<file path="config.mk">
export PLATFORM = ihp-sg13g2
export DESIGN_NAME = pkt_fifo
export DESIGN_NICKNAME = d
export VERILOG_FILES = /design/src/rtl/pkt_fifo_pkg.sv /design/src/rtl/pkt_fifo_ram.sv /design/src/rtl/pkt_fifo.sv
export SDC_FILE = /design/constraint.sdc
export NUM_CORES = 1
export LEC_CHECK = 0
export BUFFER_PORTS_ARGS = -buffer_cell sg13g2_buf_1
export CORE_MARGIN = 20
export CORE_UTILIZATION = 35
export CTS_CLUSTER_DIAMETER = 60
export DETAILED_ROUTE_END_ITERATION = 12
export PLACE_DENSITY = 0.55
export SYNTH_ARGS = -nofsm -noshare
export SYNTH_HDL_FRONTEND = slang
export SYNTH_SLANG_ARGS = --single-unit
</file>
<file path="constraint.sdc">
create_clock -name clk -period 3.41 [get_ports clk]
set_input_delay 0.341 -clock clk [delete_from_list [all_inputs] [get_ports clk]]
set_output_delay 0.341 -clock clk [all_outputs]
set_load 0.02 [all_outputs]
</file>
<file path="src/rtl/pkt_fifo_pkg.sv">
// Shared types and helpers for the pkt_fifo store-and-forward packet buffer.
package pkt_fifo_pkg;

  typedef enum logic [1:0] {
    WrSync,
    WrAccept,
    WrDrop
  } wr_state_e;

  // Pointers carry one extra wrap bit so full and empty are distinguishable.
  function automatic int unsigned ptr_w(input int unsigned depth_log2);
    return depth_log2 + 1;
  endfunction

  // A stored beat is {eof, dat}.
  function automatic int unsigned beat_w(input int unsigned data_w);
    return data_w + 1;
  endfunction

endpackage

</file>
<file path="src/rtl/pkt_fifo_ram.sv">
// Simple dual-port RAM, synchronous write, registered read; maps to LUTRAM or BRAM.
module pkt_fifo_ram #(
  parameter int unsigned WIDTH = 5,
  parameter int unsigned AW    = 6
) (
  input  logic             i_clk,
  input  logic             i_we,
  input  logic [AW-1:0]    i_waddr,
  input  logic [WIDTH-1:0] i_wdata,
  input  logic             i_re,
  input  logic [AW-1:0]    i_raddr,
  output logic [WIDTH-1:0] o_rdata
);

  logic [WIDTH-1:0] r_mem [1 << AW];
  logic [WIDTH-1:0] r_rdata;

  always_ff @(posedge i_clk) begin
    if (i_we) r_mem[i_waddr] <= i_wdata;
    if (i_re) r_rdata <= r_mem[i_raddr];
  end

  assign o_rdata = r_rdata;

endmodule

</file>
<file path="src/rtl/pkt_fifo.sv">
// Store-and-forward packet FIFO: a packet is released only after a clean eof; errored or
// oversized packets are rewound whole. Define PKT_FIFO_STATS_EN to build the packet counters.
module pkt_fifo
  import pkt_fifo_pkg::*;
#(
  parameter int unsigned DATA_W     = 4,
  parameter int unsigned DEPTH_LOG2 = 6
) (
  input  logic              clk,
  input  logic              rst,
  input  logic              in_vld,
  input  logic [DATA_W-1:0] in_dat,
  input  logic              in_eof,
  input  logic              in_err,
  output logic              out_vld,
  output logic [DATA_W-1:0] out_dat,
  output logic              out_eof,
  input  logic              out_ack,
  output logic              drop,
  output logic [31:0]       rx_pkt_cnt,
  output logic [31:0]       drop_cnt
);

  localparam int unsigned PW    = ptr_w(DEPTH_LOG2);
  localparam int unsigned BW    = beat_w(DATA_W);
  localparam int unsigned DEPTH = 1 << DEPTH_LOG2;

  typedef struct packed {
    logic              eof;
    logic [DATA_W-1:0] dat;
  } beat_t;

  wr_state_e       r_state;
  logic [PW-1:0]   r_wr_ptr, r_wr_commit, r_rd_ptr;
  logic            r_drop, r_out_vld;
  logic [PW-1:0]   w_fill;
  logic            w_full, w_we, w_commit, w_drop_evt, w_avail, w_load;
  beat_t           w_wr_beat, w_rd_beat;

  assign w_fill    = r_wr_ptr - r_rd_ptr;
  assign w_full    = (w_fill == PW'(DEPTH));
  assign w_wr_beat = '{eof: in_eof, dat: in_dat};

  always_comb begin
    w_we       = 1'b0;
    w_commit   = 1'b0;
    w_drop_evt = 1'b0;
    if (in_vld) begin
      case (r_state)
        WrAccept: begin
          if (w_full) begin
            w_drop_evt = in_eof;
          end else begin
            w_we       = 1'b1;
            w_commit   = in_eof & ~in_err;
            w_drop_evt = in_eof & in_err;
          end
        end
        WrDrop:  w_drop_evt = in_eof;
        default: ;
      endcase
    end
  end

  always_ff @(posedge clk or posedge rst) begin
    if (rst) begin
      r_state     <= WrSync;
      r_wr_ptr    <= '0;
      r_wr_commit <= '0;
      r_drop      <= 1'b0;
    end else begin
      r_drop <= w_drop_evt;
      // Drop rewinds to the last committed packet boundary.
      if (w_drop_evt)  r_wr_ptr <= r_wr_commit;
      else if (w_we)   r_wr_ptr <= r_wr_ptr + PW'(1);
      if (w_commit)    r_wr_commit <= r_wr_ptr + PW'(1);
      if (in_vld) begin
        case (r_state)
          WrSync:   if (in_eof) r_state <= WrAccept;
          WrAccept: if (w_full && !in_eof) r_state <= WrDrop;
          WrDrop:   if (in_eof) r_state <= WrAccept;
          default:  r_state <= WrSync;
        endcase
      end
    end
  end

  // The RAM read register doubles as the output register, so a load is the read.
  assign w_avail = (r_rd_ptr != r_wr_commit);
  assign w_load  = w_avail && (!r_out_vld || out_ack);

  always_ff @(posedge clk or posedge rst) begin
    if (rst) begin
      r_rd_ptr  <= '0;
      r_out_vld <= 1'b0;
    end else if (w_load) begin
      r_rd_ptr  <= r_rd_ptr + PW'(1);
      r_out_vld <= 1'b1;
    end else if (out_ack) begin
      r_out_vld <= 1'b0;
    end
  end

  pkt_fifo_ram #(
    .WIDTH (BW),
    .AW    (DEPTH_LOG2)
  ) u_ram (
    .i_clk   (clk),
    .i_we    (w_we),
    .i_waddr (r_wr_ptr[DEPTH_LOG2-1:0]),
    .i_wdata (w_wr_beat),
    .i_re    (w_load),
    .i_raddr (r_rd_ptr[DEPTH_LOG2-1:0]),
    .o_rdata (w_rd_beat)
  );

  assign out_vld = r_out_vld;
  assign out_dat = r_out_vld ? w_rd_beat.dat : '0;
  assign out_eof = r_out_vld & w_rd_beat.eof;
  assign drop    = r_drop;

`ifdef PKT_FIFO_STATS_EN
  logic [31:0] r_rx_pkt_cnt, r_drop_cnt;

  always_ff @(posedge clk or posedge rst) begin
    if (rst) begin
      r_rx_pkt_cnt <= '0;
      r_drop_cnt   <= '0;
    end else begin
      if (w_commit)   r_rx_pkt_cnt <= r_rx_pkt_cnt + 32'd1;
      if (w_drop_evt) r_drop_cnt   <= r_drop_cnt + 32'd1;
    end
  end

  assign rx_pkt_cnt = r_rx_pkt_cnt;
  assign drop_cnt   = r_drop_cnt;
`else
  assign rx_pkt_cnt = '0;
  assign drop_cnt   = '0;
`endif

endmodule

</file>
# After elaboration in Yosys (flattened, before gate mapping)
# Memories as Yosys holds them, arrays and structs flattened. A register that Yosys moved wholly into a read port is not among the register bits.
# Cells that the tools add are included.
[word_totals] ff_bits=25 mem_bits_rw=320 in_bits=10 out_inout_bits=71 n_memories=1
[mem_list] memory="u_ram.r_mem" depth=64 word_bits=5 read_ports=1 rd_ports_with_merged_regs=1 write_ports=1 line_no="pkt_fifo_ram.sv:15" source="logic [WIDTH-1:0] r_mem [1 << AW];"
[classes] add_sub_neg=3 n_eq_ne=6 n_mux=19 bitwise_logic=4 reduce_logical=10
[op_table] op="$add A7 B1 Y7 const B" n=2
[op_table] op="$mux W7" n=2
[op_table] op="$mux W1" n=12
[op_table] op="$eq A7 B7 Y1 const B" n=1
[op_table] op="$ne A7 B7 Y1" n=1
[op_table] op="$sub A7 B7 Y7" n=1
[op_table] op="$mux W2" n=2
[op_table] op="$mux W4" n=1
[op_table] op="$pmux W2 S2" n=1
[op_table] op="$reduce_bool A2 Y1" n=2
[op_table] op="$and A1 B1 Y1" n=3
[op_table] op="$reduce_and A3 Y1" n=1
[op_table] op="$eq A2 B1 Y1 const B" n=1
[op_table] op="$eq A2 B2 Y1 const B" n=1
[op_table] op="$logic_and A1 B1 Y1" n=2
[op_table] op="$logic_not A1 Y1" n=2
[op_table] op="$logic_not A2 Y1" n=1
[op_table] op="$ne A2 B1 Y1 const B" n=1
[op_table] op="$ne A2 B2 Y1 const B" n=1
[op_table] op="$pmux W1 S2" n=1
[op_table] op="$reduce_or A2 Y1" n=1
[op_table] op="$logic_or A1 B1 Y1" n=1
[op_table] op="$not A1 Y1" n=1

# Longest topological paths before layout
# Gate-level depths: netlist (run 1).
[logic_depth] depth_word=7 depth_mapped=10 depth_no_buf=6

# Modules after synthesis
# From an unflattened synthesis (run 1), not the netlist that was laid out.
[hier_totals] hier_cells=1208 area_unflattened_um2=31176.6
[by_module_without_submodules] module="pkt_fifo_ram" n_inst=1 cells_each=996 area_per_inst_um2=28072.2 seq_area_each_um2=15921.4
[by_module_without_submodules] module="pkt_fifo" n_inst=1 cells_each=212 area_per_inst_um2=3104.4 seq_area_each_um2=1224.7

# Worst setup path before layout (run 1)
# No wires, ideal clock.
[synth_path] path_kind="register -> register" start="reg r_rd_ptr[2]" end="reg u_ram.r_rdata[2] (netlist: u_ram.o_rdata[2]), read port of u_ram.r_mem" arrival_ns=1.282 required_ns=3.281 slack_ns=1.999 path_stages_with_launch=8 period_less_slack_ns=1.411 cell_sequence="dfrbpq_1 > buf_4 > buf_2 > buf_4 > mux4_1 > mux4_1 > a221oi_1 > a21oi_1"
[synth_via] elab_chain_cells=2
[synth_rtl] element="start: declaration" line_no="pkt_fifo.sv:34" source="logic [PW-1:0] r_wr_ptr, r_wr_commit, r_rd_ptr;"
[synth_rtl] element="start signal: assignment" line_no="pkt_fifo.sv:97" source="r_rd_ptr <= r_rd_ptr + PW'(1);"
[synth_rtl] element="$ne A7 B7 Y1" line_no="pkt_fifo.sv:89" source="assign w_avail = (r_rd_ptr != r_wr_commit);"
[synth_rtl] element="$logic_and A1 B1 Y1" line_no="pkt_fifo.sv:90" source="assign w_load = w_avail && (!r_out_vld || out_ack);"
[synth_rtl] element="end: declaration" line_no="pkt_fifo_ram.sv:16" source="logic [WIDTH-1:0] r_rdata;"
# Parallel ways exist; a longest one is shown, timed or not.
# A chain may end at the register's enable or synchronous reset.

# Final worst setup path (run 1)
[layout_path] start="reg r_rd_ptr[3]" end="reg u_ram.r_rdata[2] (netlist: u_ram.o_rdata[2]), read port of u_ram.r_mem"
# The elaborated chain is that of the path after synthesis.

==> results of run 1 <==
==> sequential cells by signal (all words and copies together) (netlist names) <==
register and flops:
r_wr_commit 7, r_rd_ptr 7, out_vld 1, r_wr_ptr 7
u_ram.r_mem 320, u_ram.o_rdata 5, drop 1, r_state 2
==> area by class of cell <==
class	instances	area (um2)	share of cell area [%]
sequential	350	17100	47.0
multi-input combinational	766	12500	34.2
clock buffer	69	3040	8.34
tie	389	2820	7.74
timing repair buffer	119	867	2.38
clock inverter	16	112	0.308
inverter	7	38.1	0.104
==> report_power, final <==
part / total (W) / internal, W / switching (W)
Sequential: 0.00736 / 0.00696 / 0.000400
Clock: 0.00422 / 0.00287 / 0.00134
Combinational: 0.00344 / 0.00192 / 0.00151
Total: 0.0150 / 0.0118 / 0.00325
==> per-layer routing <==
metal | up-vias | routed length (um) | track usage, %
Metal5 | - | 0 | 0
Metal4 | 0 | 556 | 0.00734
Metal3 | 82 | 24700 | 10.4
Metal2 | 4470 | 31300 | 16.0
Metal1 | 5299 | - | -
==> worst paths after layout <==
| kind | depth (start not counted) | start | slack (ns) | end |
|---|---|---|---|---|
| max in group asynchronous | 3 | rst | 2.73 | r_wr_commit[2] |
| worst max register to register | 10 | r_rd_ptr[3] | 1.21 | u_ram.o_rdata[2] |
| min in group asynchronous | 2 | rst | 0.38 | r_wr_ptr[5] |
| worst max-delay path | 10 | r_rd_ptr[3] | 1.21 | u_ram.o_rdata[2] |
| worst min-delay path | 2 | in_vld | 0.28 | r_state[0] |
| worst min register to register | 2 | r_wr_commit[0] | 0.30 | r_wr_commit[0] |
==> per-stage QoR <==
| stage | setup slack (ns) | util (%) | instances | cell area, um2 | hold slack [ns] |
|---|---|---|---|---|---|
| 3_5_place_dp | 1.16 | 37.9 | 1631 | 33300 | 0.296 |
| 2_1_floorplan | 2.00 | - | 1678 | 34100 | 0.280 |
| 4_1_cts | 1.13 | 41.5 | 1716 | 36500 | 0.234 |
| 3_3_place_gp | 1.17 | 37.9 | 1631 | 33300 | 0.292 |
| 6_report | 1.21 | 41.5 | 1716 | 36500 | 0.279 |
| 5_1_grt | 0.970 | 41.5 | 1716 | 36500 | 0.253 |
==> placed cells by master, fill, tap and decap left out, types with 15 or more instances in the layout <==
| master | n |
|---|---|
| buf_1 | 117 |
| buf_16 | 65 |
| dfrbpq_1 | 350 |
| inv_1 | 15 |
| mux2_1 | 402 |
| mux4_1 | 54 |
| nand2_1 | 21 |
| nand2_2 | 32 |
| nor2_1 | 66 |
| nor2_2 | 32 |
| nor2b_1 | 16 |
| nor4_1 | 19 |
| o21ai_1 | 24 |
| tiehi | 325 |
| tielo | 64 |
| xor2_1 | 19 |
==> cells by family after synthesis <==
kind of cell | count (synthesis) | share of synthesized area, %
buffers and inverters | 173 | 5.29
other | 2 | 0.0464
AOI/OAI and AO/OA | 45 | 1.45
DFF | 350 | 54.8
muxes | 456 | 29.9
and+or+nand+nor | 233 | 7.01
xor gates and xnor gates | 32 | 1.49
==> summary.md, run 1 <==
| Metric | Value |
|---|---|
| Status | `finished clean` |
| Period Utilization, post-route | `64.4%` |
| Routed wire length | `56.5 mm` |
| # IOs | `81` |
| Worst path top cell family by delay | `simple AND/OR/NAND/NOR gates` |
| WP buf/inv | `4` |
| H-Tree Depth | `3` |
| CTS max path bufs | `3` |
| Synth Cell Area | `31300 um2` |
| Critical Path Most Common Cell | `buf_1` |
| Crit path kind | `flip-flop to flip-flop` |
| Fill cells | `5106` |
| Crit Path Max Fanout | `8` |
| Post-cts resize count | `0` |
| Die footprint | `~110000 um2` |
| Max Freq | `0.455 GHz` |
| Crit path max-delay cell type | `nor4_1` |
| Via/cell ratio | `5.74` |
| CP required | `between 3 and 4 ns` |
| Core Box Area | `88000 um2` |
| VDD IR-drop max | `about 14 mV` |
| GRT Util Overall | `6.45%` |
| Post-CTS Setup Bufs | `0` |
| Worst skew pair latency | `0.29 ns` |
| Main area contributors after synthesis | `dfrbpq_1 55%, mux2_1 23%, mux4_1 6.6%, buf_1 2.8%, nor2_1 1.5%` |
| CTS Sinks | `350` |
| Initial DRC count | `349` |
| CTS tree | `built` |
| Warning count from the yosys run | `1` |
| Top post-synthesis cells by count | `402 x mux2_1, 350 x dfrbpq_1, 120 x buf_1, 66 x nor2_1, 54 x mux4_1` |
| FP Rows | `78` |
| Total Power | `0.0150 W` |
| Post-Syn Instances | `1291` |
| Synthesized flop and latch total | `between 300 and 400` |
| DP HPWL | `between 40 and 50 mm` |
| Critical Path End Type | `flip-flop` |
| RSZ-0062 raised after global routing | `false` |
| Period minus WS final | `between 2 and 2.5 ns` |
| Initial core utilization | `35.5%` |
| Largest net degree at the start of global routing | `9` |
| Max Slew Vio Count | `0` |
| Initial antenna violation count | `0` |
| Biggest area consumer among synthesized cells | `dfrbpq_1` |
| Clock skew | `0.00613 ns` |
| Most numerous cell in the Yosys netlist | `mux2_1` |
| Accumulated negative setup slack | `0 ns` |
| Area grow syn2layout | `16.7%` |
| Die Y | `339 um` |
| Post-synth top area share | `54.8%` |
| Leakage | `3450 nW` |
| Mean area per synthesized cell | `24.2 um2` |
| Well Taps | `0` |
| Final setup vio count | `0` |
| Slowest stage delay, CP | `0.35 ns` |
| Seq/Total Area, Yosys | `54.8%` |
| Slew headroom | `74.6%` |
| Clock root buffer | `buf_16` |
| Main synth FF type | `dfrbpq_1` |
| Crit path cell chain | `buf_1 -> buf_1 -> or2_1 -> buf_1 -> buf_1 -> nor2_1 -> nor4_1 -> or4_1 -> a221oi_1 -> a21oi_1` |
| Routability cong. | `0.467` |
| Crit path arrival time | `2.36 ns` |
| Slew @ Worst Pin | `0.637 ns` |
| Port Buffers | `16` |
| Global route total overflow | `0` |
| Maxcap violations | `0` |
| Post-route DRC violation count | `0` |
| Power per cell area | `411 nW/um2` |
| Yosys cell types | `38` |
| Worst Hold Class | `input port to flip-flop` |
| Number of hold-repair buffers added at the cts stage | `0` |
| Num CTS Buffers | `58` |
| DR pass1 iterations | `4` |
| Vias post-DR | `9851` |
| First-pass GRT wire length | `85.1 mm` |
| Startpoint Class | `flip-flop` |
| Wire length per cell | `32.9 um` |
| Final Net Count | `1701` |
| Inserted Diodes | `0` |
| Die Wd | `~340 um` |
| Max-fanout violation count | `0` |
| Layout cell share with drive strength beyond 1 | `approximately 8.6%` |
| Final hold vios | `0` |
| CTS clock-pin slew for the worst setup and hold paths | `around 0.02 ns` |
| Routed Antenna Nets | `0` |
| Via count of the first global-routing pass | `around 11000` |
(Power assumes the default switching activity.)
==> inputs of run 2 (changes only) <==
Settings changed: ABC_AREA set to 1, PLACE_DENSITY 0.55 to 0.56.
Clock period 3.41 ns to 1.9 ns, I/O delays scaled along.
==> run 2 against run 1 <==
Hold slack got worse by 0.15 ns; non-clock buffer count increased by 230; power increased by 84%; synthesized cell count increased by 78%; worst setup slack got worse by 1.1 ns; critical endpoint is now u_ram.o_rdata[4].
==> summary.md, run 2 <==
| Metric | Value |
|---|---|
| Status | `finished clean` |
| Global route total overflow | `0 (unchanged)` |
| Post-route DRC violation count | `0 (unchanged)` |
| First-pass GRT wire length | `115 mm (+35%)` |
| CTS clock-pin slew for the worst setup and hold paths | `0.02 ns (about the same)` |
| Startpoint Class | `flip-flop` |
| Routability cong. | `0.476 (+1.8%)` |
| R2r setup slk | `0.10 ns (-1.11 ns)` |
| Crit path arrival time | `1.96 ns (-0.40 ns)` |
| RSZ-0062 raised after global routing | `true` |
| Power per cell area | `690 nW/um2 (+68%)` |
| Biggest area consumer among synthesized cells | `dfrbpq_1` |
| Reg2reg start | `r_rd_ptr[1]` |
| CTS max path bufs | `3 (unchanged)` |
| Final setup vio count | `0 (unchanged)` |
| Final hold vios | `0 (unchanged)` |
| Total Power | `0.0277 W (+84%)` |
| GRT Util Overall | `7.99% (+1.5 points)` |
| VDD IR-drop max | `50.2 mV (+270%)` |
| Most numerous cell in the Yosys netlist | `nand2_1` |
| Via count of the first global-routing pass | `15700 (+42%)` |
| Die Wd | `353 um (+4.0%)` |
| Synth Cell Area | `34200 um2 (+9.3%)` |
| DR pass1 iterations | `5 (+1)` |
| Vias post-DR | `15800 (+60%)` |
| Clock skew | `0.0103 ns (+0.00416 ns)` |
| Inserted Diodes | `0 (unchanged)` |
| CP required | `2.07 ns (-1.50 ns)` |
| Worst Hold Class | `input port to flip-flop` |
| Die footprint | `124000 um2 (+8.2%)` |
| Crit path kind | `flip-flop to flip-flop` |
| Area grow syn2layout | `17.3%` |
| Mean area per synthesized cell | `14.9 um2 (-39%)` |
| Seq/Total Area, Yosys | `50.2% (-4.7 points)` |
| Worst R2R Path Depth | `13 (+3)` |
| FP Rows | `81 (+3.8%)` |
| Most frequent cells in the layout | `447 x nand2_1, 349 x dfrbpq_1, 345 x o21ai_1, 325 x tiehi, 278 x buf_1` |
| P_sw | `0.00786 W (+140%)` |
| # IOs | `81 (unchanged)` |
| Most flop-heavy register | `u_ram.r_mem` |
| Max-fanout violation count | `0 (unchanged)` |
| Pre-CTS setup slack | `-0.0248 ns (-1.18 ns)` |
| Routed wire length | `77.3 mm (+37%)` |
| Num CTS Buffers | `62 (+6.9%)` |
| Worst skew pair latency | `0.29 ns (about the same)` |
| R2R Path End | `u_ram.o_rdata[4]` |
| Clock root buffer | `buf_16` |
| Reg power frac | `45.3% (-3.7 points)` |
| Via/cell ratio | `5.54 (-3.5%)` |
| Slew @ Worst Pin | `0.476 ns (-0.161 ns)` |
| Yosys cell types | `31 (-18%)` |
| DP HPWL | `59.1 mm (+37%)` |
| Switching Fraction | `28.4% (+6.7 points)` |
| Number of hold-repair buffers added at the cts stage | `0 (unchanged)` |
| Routed Antenna Nets | `0 (unchanged)` |
| Top post-synthesis cells by count | `447 x nand2_1, 350 x dfrbpq_1, 345 x o21ai_1, 246 x nand3_1, 177 x inv_1` |
| Initial antenna violation count | `0 (unchanged)` |
| Final WS setup | `0.104 ns (-1.11 ns)` |
| Max reg flops | `320 (unchanged)` |
| Main synth FF type | `dfrbpq_1` |
| Hold WS | `0.132 ns (-0.148 ns)` |
| H-Tree Depth | `3 (unchanged)` |
| Period minus WS final | `1.80 ns (-0.402 ns)` |
| Maxcap violations | `0 (unchanged)` |
| WHS Path Cells | `3 (+1)` |
| Clk pwr share | `28.9% (+0.8 points)` |
| Post-synth top area share | `50.2% (-4.7 points)` |
| Layout cell share with drive strength beyond 1 | `9.96% (+1.4 points)` |
| Core Box Area | `95500 um2 (+8.5%)` |
| Largest net degree at the start of global routing | `9 (unchanged)` |
| CTS Sinks | `350 (unchanged)` |
| Max Freq | `0.557 GHz (+22%)` |
| Hold Path Origin | `out_ack` |
| Final Net Count | `2830 (+66%)` |
| Initial core utilization | `35.8% (+0.26 points)` |
| Most common cell after layout, fill and taps aside | `nand2_1` |
| Wire length per cell | `27.1 um (-18%)` |
| Critical Path End Type | `flip-flop` |
| Main area contributors after synthesis | `dfrbpq_1 50%, nand2_1 9.5%, o21ai_1 9.2%, nand3_1 6.5%, nand2_2 3.2%` |
| Initial DRC count | `810 (+130%)` |
| Fill cells | `5994 (+17%)` |
| Slew headroom | `81.0% (+6.4 points)` |
| Synthesized flop and latch total | `350 (unchanged)` |
| Well Taps | `0 (unchanged)` |
| Max Slew Vio Count | `0 (unchanged)` |
| Leakage | `3650 nW (+5.7%)` |
| Warning count from the yosys run | `1 (unchanged)` |
| Die Y | `353 um (+4.0%)` |
| Period Utilization, post-route | `94.5% (+30 points)` |
| Internal power | `0.0198 W (+69%)` |
| Hold endpoint | `out_vld` |
| CTS tree | `built` |
| Post-Syn Instances | `2295 (+78%)` |
| Port Buffers | `16 (unchanged)` |
| Crit Path Max Fanout | `8 (unchanged)` |
| Comb pwr share | `25.7% (+2.8 points)` |
[run 2: changes by cell type in the layout (fill, tap and decap cells not counted), sizes merged, moves of 54 or more]
cell	before	now
a21oi	11	83
o21ai	24	345
nand3	9	246
mux4	54	0
buf	188	422
nand2	53	546
nand2b	5	86
mux2	402	0
inv	23	205
[run 2: layer usage]
metal	track usage, %	wire length (um)	vias to the layer above
Metal1	-	-	8252
Metal2	18.7	39000	7199
Metal3	13.6	35800	330
Metal4	0.0748	2430	2
Metal5	0	20	-
[run 2: worst max-delay path by stage]
stage                      startpoint                  to  slack [ns]  cells after the start
after global routing      r_rd_ptr[1]    u_ram.o_rdata[4]       -0.04                     12
after detailed placement  r_rd_ptr[5]  u_ram.r_mem[28][3]       -0.02                     10
after floorplan           r_rd_ptr[5]  u_ram.r_mem[11][4]        0.60                     14
final                     r_rd_ptr[1]    u_ram.o_rdata[4]        0.10                     13
after global placement    r_rd_ptr[0]    u_ram.o_rdata[3]        0.01                     14
after CTS                 r_rd_ptr[1]    u_ram.o_rdata[4]        0.01                     12
[run 2: per-stage QoR]
step / TNS, ns / cell area (um2) / std cells / util (%)
after detailed placement: -0.0366 / 36400 / 2726 / 38.1
final: 0 / 40100 / 2850 / 42.0
after global placement: 0 / 36400 / 2726 / 38.1
after global routing: -0.0389 / 40100 / 2850 / 42.0
after CTS: 0 / 39800 / 2824 / 41.7
after floorplan: 0 / 37000 / 2682 / -
[run 2: area by class of cell]
cell class	count	area, um2	share of cell area [%]
Clock inverter	21	156	0.389
Clock buffer	73	3200	7.98
Tie cell	389	2820	7.04
Sequential cell	350	17100	42.7
Timing Repair Buffer	349	2890	7.21
Multi-Input combinational cell	1484	12800	32.0
Inverter	184	1060	2.63
[run 2: worst max-delay path: stages (launching register included)]
cell and delay [ns]:
dfrbpq_1 0.27, buf_1 0.18, buf_1 0.23, buf_1 0.21, nand3_1 0.12, nand2_1 0.06, nor2b_1 0.04, nand2_1 0.04
nand3_1 0.11, nand3_1 0.12, nand3_1 0.10, nand2_1 0.06, nand2_1 0.08, nand2_1 0.04
[run 2: cell families after synthesis]
logic type	Yosys count	synth area share (%)
XOR/XNOR	16	0.679
AND/OR/NAND/NOR	1032	25.2
buffers and inverters	459	12.3
AO/OA/AOI/OAI	436	11.6
other	2	0.0425
flip-flops	350	50.2
[run 2: what timing repair did]
action	4_1_cts	5_1_grt
pin swaps	2	4
endpoints found under the setup margin	7	111
setup buffers	4	26
resized for setup	1	18
[run 2: power by group through the flow]
stage          clock network [W]  registers (W)  logic [W]
2_1_floorplan                  0         0.0123    0.00513
3_3_place_gp                   0         0.0126    0.00696
3_5_place_dp                   0         0.0126    0.00701
4_1_cts                  0.00807         0.0126    0.00705
5_1_grt                  0.00837         0.0127    0.00797
6_report                 0.00801         0.0126    0.00712
==> inputs of run 3 (changes only) <==
Settings changed: PLACE_DENSITY 0.56 to 0.54, RECOVER_POWER set to 50, SKIP_CTS_REPAIR_TIMING set to 1.
Clock period 1.9 ns to 2.05 ns, I/O delays scaled along.
==> run 3 against run 2 <==
Clock-buffer cell count down 3; worst setup slack improved by 0.046 ns; critical path type unchanged; combinational power down 7.9%; sequential power fell by 7%; wire length up 1.3%; clock power shrank 10%; via count fell by 1.6%; final cell count shrank 2.9%; utilization fell by 1.1 points; clock skew decreased by 0.0019 ns; largest cell class unchanged.
==> summary.md, run 3 (same netlist as run 2, synthesis figures left out) <==
| Metric | Value |
|---|---|
| Status | `finished clean` |
| Maxcap violations | `0 (unchanged)` |
| WL Metal3 | `37.2 mm (+3.7%)` |
| Period Utilization, post-route | `92.7% (-1.8 points)` |
| Most common cell after layout, fill and taps aside | `nand2_1` |
| Crit Path Max Fanout | `8 (unchanged)` |
| Most frequent cells in the layout | `460 x nand2_1, 350 x dfrbpq_1, 345 x o21ai_1, 325 x tiehi, 246 x nand3_1` |
| CTS tree | `built` |
| Initial core utilization | `35.8% (unchanged)` |
| Wire length per cell | `28.3 um (+4.4%)` |
| Startpoint Class | `flip-flop` |
| Final Core Density | `40.9% (-1.1 points)` |
| H-Tree Depth | `3 (unchanged)` |
| Max Freq | `0.526 GHz (-5.5%)` |
| Clock root buffer | `buf_16` |
| Slew headroom | `80.6% (-0.38 points)` |
| Fill cells | `6052 (+0.97%)` |
| Final hold vios | `0 (unchanged)` |
| Post-route DRC violation count | `0 (unchanged)` |
| Crit path kind | `flip-flop to flip-flop` |
| Slowest stage delay, CP | `0.33 ns (+0.06 ns)` |
| Well Taps | `0 (unchanged)` |
| Pre-CTS setup slack | `0.175 ns (+0.199 ns)` |
| VDD IR-drop max | `17.5 mV (-65%)` |
| FP Rows | `81 (unchanged)` |
| Worst path top cell family by delay | `simple AND/OR/NAND/NOR gates` |
| CP required | `2.20 ns (+0.13 ns)` |
| CTS clock-pin slew for the worst setup and hold paths | `0.03 ns (about the same)` |
| Storage element area | `17100 um2 (about the same)` |
| Num CTS Buffers | `59 (-4.8%)` |
| Slew @ Worst Pin | `0.486 ns (+0.00958 ns)` |
| Most flop-heavy register | `u_ram.r_mem` |
| Routability cong. | `0.476 (about the same)` |
| Uppermost routed layer | `Metal5` |
| Multi-input gate area | `12700 um2 (-0.79%)` |
| Initial antenna violation count | `0 (unchanged)` |
| First-pass GRT wire length | `117 mm (+1.8%)` |
| Period minus WS final | `1.90 ns (+0.104 ns)` |
| Metal2 wire length | `38.9 mm (-0.39%)` |
| Crit path arrival time | `2.05 ns (+0.09 ns)` |
| Worst Hold Class | `input port to flip-flop` |
| Max Slew Vio Count | `0 (unchanged)` |
| Global route total overflow | `0 (unchanged)` |
| Inserted Diodes | `0 (unchanged)` |
| Crit path cell chain | `inv_8 -> nand2_1 -> nand4_1 -> nor3_1 -> nand2_2 -> nand2_2 -> nor2_1 -> buf_2 -> buf_1 -> nand3_1 -> buf_1 -> nand2_1 -> o21ai_1` |
| Final Net Count | `2749 (-2.9%)` |
| RSZ-0062 raised after global routing | `false` |
| Via/cell ratio | `5.62 (+1.4%)` |
| Vias post-DR | `15500 (-1.6%)` |
| Initial DRC count | `840 (+3.7%)` |
| DR pass1 iterations | `5 (unchanged)` |
| Worst skew pair latency | `0.29 ns (about the same)` |
| Layout cell share with drive strength beyond 1 | `7.41% (-2.6 points)` |
| CTS Sinks | `350 (unchanged)` |
| Max reg flops | `320 (unchanged)` |
| GRT Util Overall | `8.19% (+0.20 points)` |
| Crit path max-delay cell type | `dfrbpq_1` |
| Port Buffers | `16 (unchanged)` |
| Die Wd | `353 um (unchanged)` |
| Clock skew | `0.00843 ns (-0.00187 ns)` |
| Routed Antenna Nets | `0 (unchanged)` |
| CTS max path bufs | `3 (unchanged)` |
| Max-fanout violation count | `0 (unchanged)` |
| Via count of the first global-routing pass | `15900 (+0.90%)` |
| Accumulated negative setup slack | `0 ns (unchanged)` |
| R2r setup slk | `0.15 ns (+0.05 ns)` |
| # IOs | `81 (unchanged)` |
| Largest net degree at the start of global routing | `9 (unchanged)` |
| Final setup vio count | `0 (unchanged)` |
| Critical Path End Type | `flip-flop` |
| Wire length on Metal4 | `2.24 mm (-7.8%)` |
| Power per cell area | `650 nW/um2 (-5.8%)` |
| Die footprint | `124000 um2 (unchanged)` |
| Area grow syn2layout | `14.3%` |
| Routed wire length | `78.4 mm (+1.3%)` |
| Final WS setup | `0.150 ns (+0.0457 ns)` |
| WP buf/inv | `4 (+1)` |
| Die Y | `353 um (unchanged)` |
| Core Box Area | `95500 um2 (unchanged)` |
| Leakage | `3690 nW (+1.3%)` |
| DP HPWL | `59.4 mm (+0.42%)` |
[run 3: final timing paths]
check / startpoint / end / depth (start not counted)
worst max-delay path: r_rd_ptr[1] / u_ram.r_mem[17][1] / 13
worst min-delay path: in_vld / r_state[0] / 3
worst max register to register: r_rd_ptr[1] / u_ram.r_mem[17][1] / 13
worst min register to register: u_ram.r_mem[20][2] / u_ram.r_mem[20][2] / 2
max in group asynchronous: rst / r_wr_commit[3] / 3
min in group asynchronous: rst / r_wr_ptr[2] / 2
[run 3: area by class of cell]
type / count / area share (%)
flip-flops and latches: 350 / 43.9
multi-input cells: 1484 / 32.6
clock buffers: 70 / 7.90
tie cells: 389 / 7.22
repair buffers: 271 / 5.42
inverters: 184 / 2.70
clock inverters: 18 / 0.320
[run 3: power by group]
part | internal [W] | switching, W
Sequential | 0.0110 | 0.000626
Combinational | 0.00216 | 0.00440
Clock | 0.00485 | 0.00234
Total | 0.0181 | 0.00736
[run 3: stage by stage]
stage | power [W] | hold WS (ns) | std cells | instance area, um2
3_3_place_gp | 0.0182 | 0.275 | 2677 | 36000
5_1_grt | 0.0266 | 0.100 | 2766 | 39100
6_report | 0.0254 | 0.128 | 2766 | 39100
4_1_cts | 0.0255 | 0.0752 | 2765 | 39200
3_5_place_dp | 0.0183 | 0.278 | 2677 | 36000
2_1_floorplan | 0.0162 | 0.265 | 2682 | 37000
[run 3: worst register-to-register path: cells and delay by family (launching register included)]
family | cells | stage delay, ns
and+or+nand+nor | 8 | 0.82
buffers and inverters | 4 | 0.57
AOI/OAI and AO/OA | 1 | 0.05
DFF | 1 | 0.33
[run 3: layer usage]
metal   track usage (%)  up-vias
Metal1                -     8077
Metal3             14.2      307
Metal4           0.0374        4
Metal5                0        -
Metal2             18.9     7149
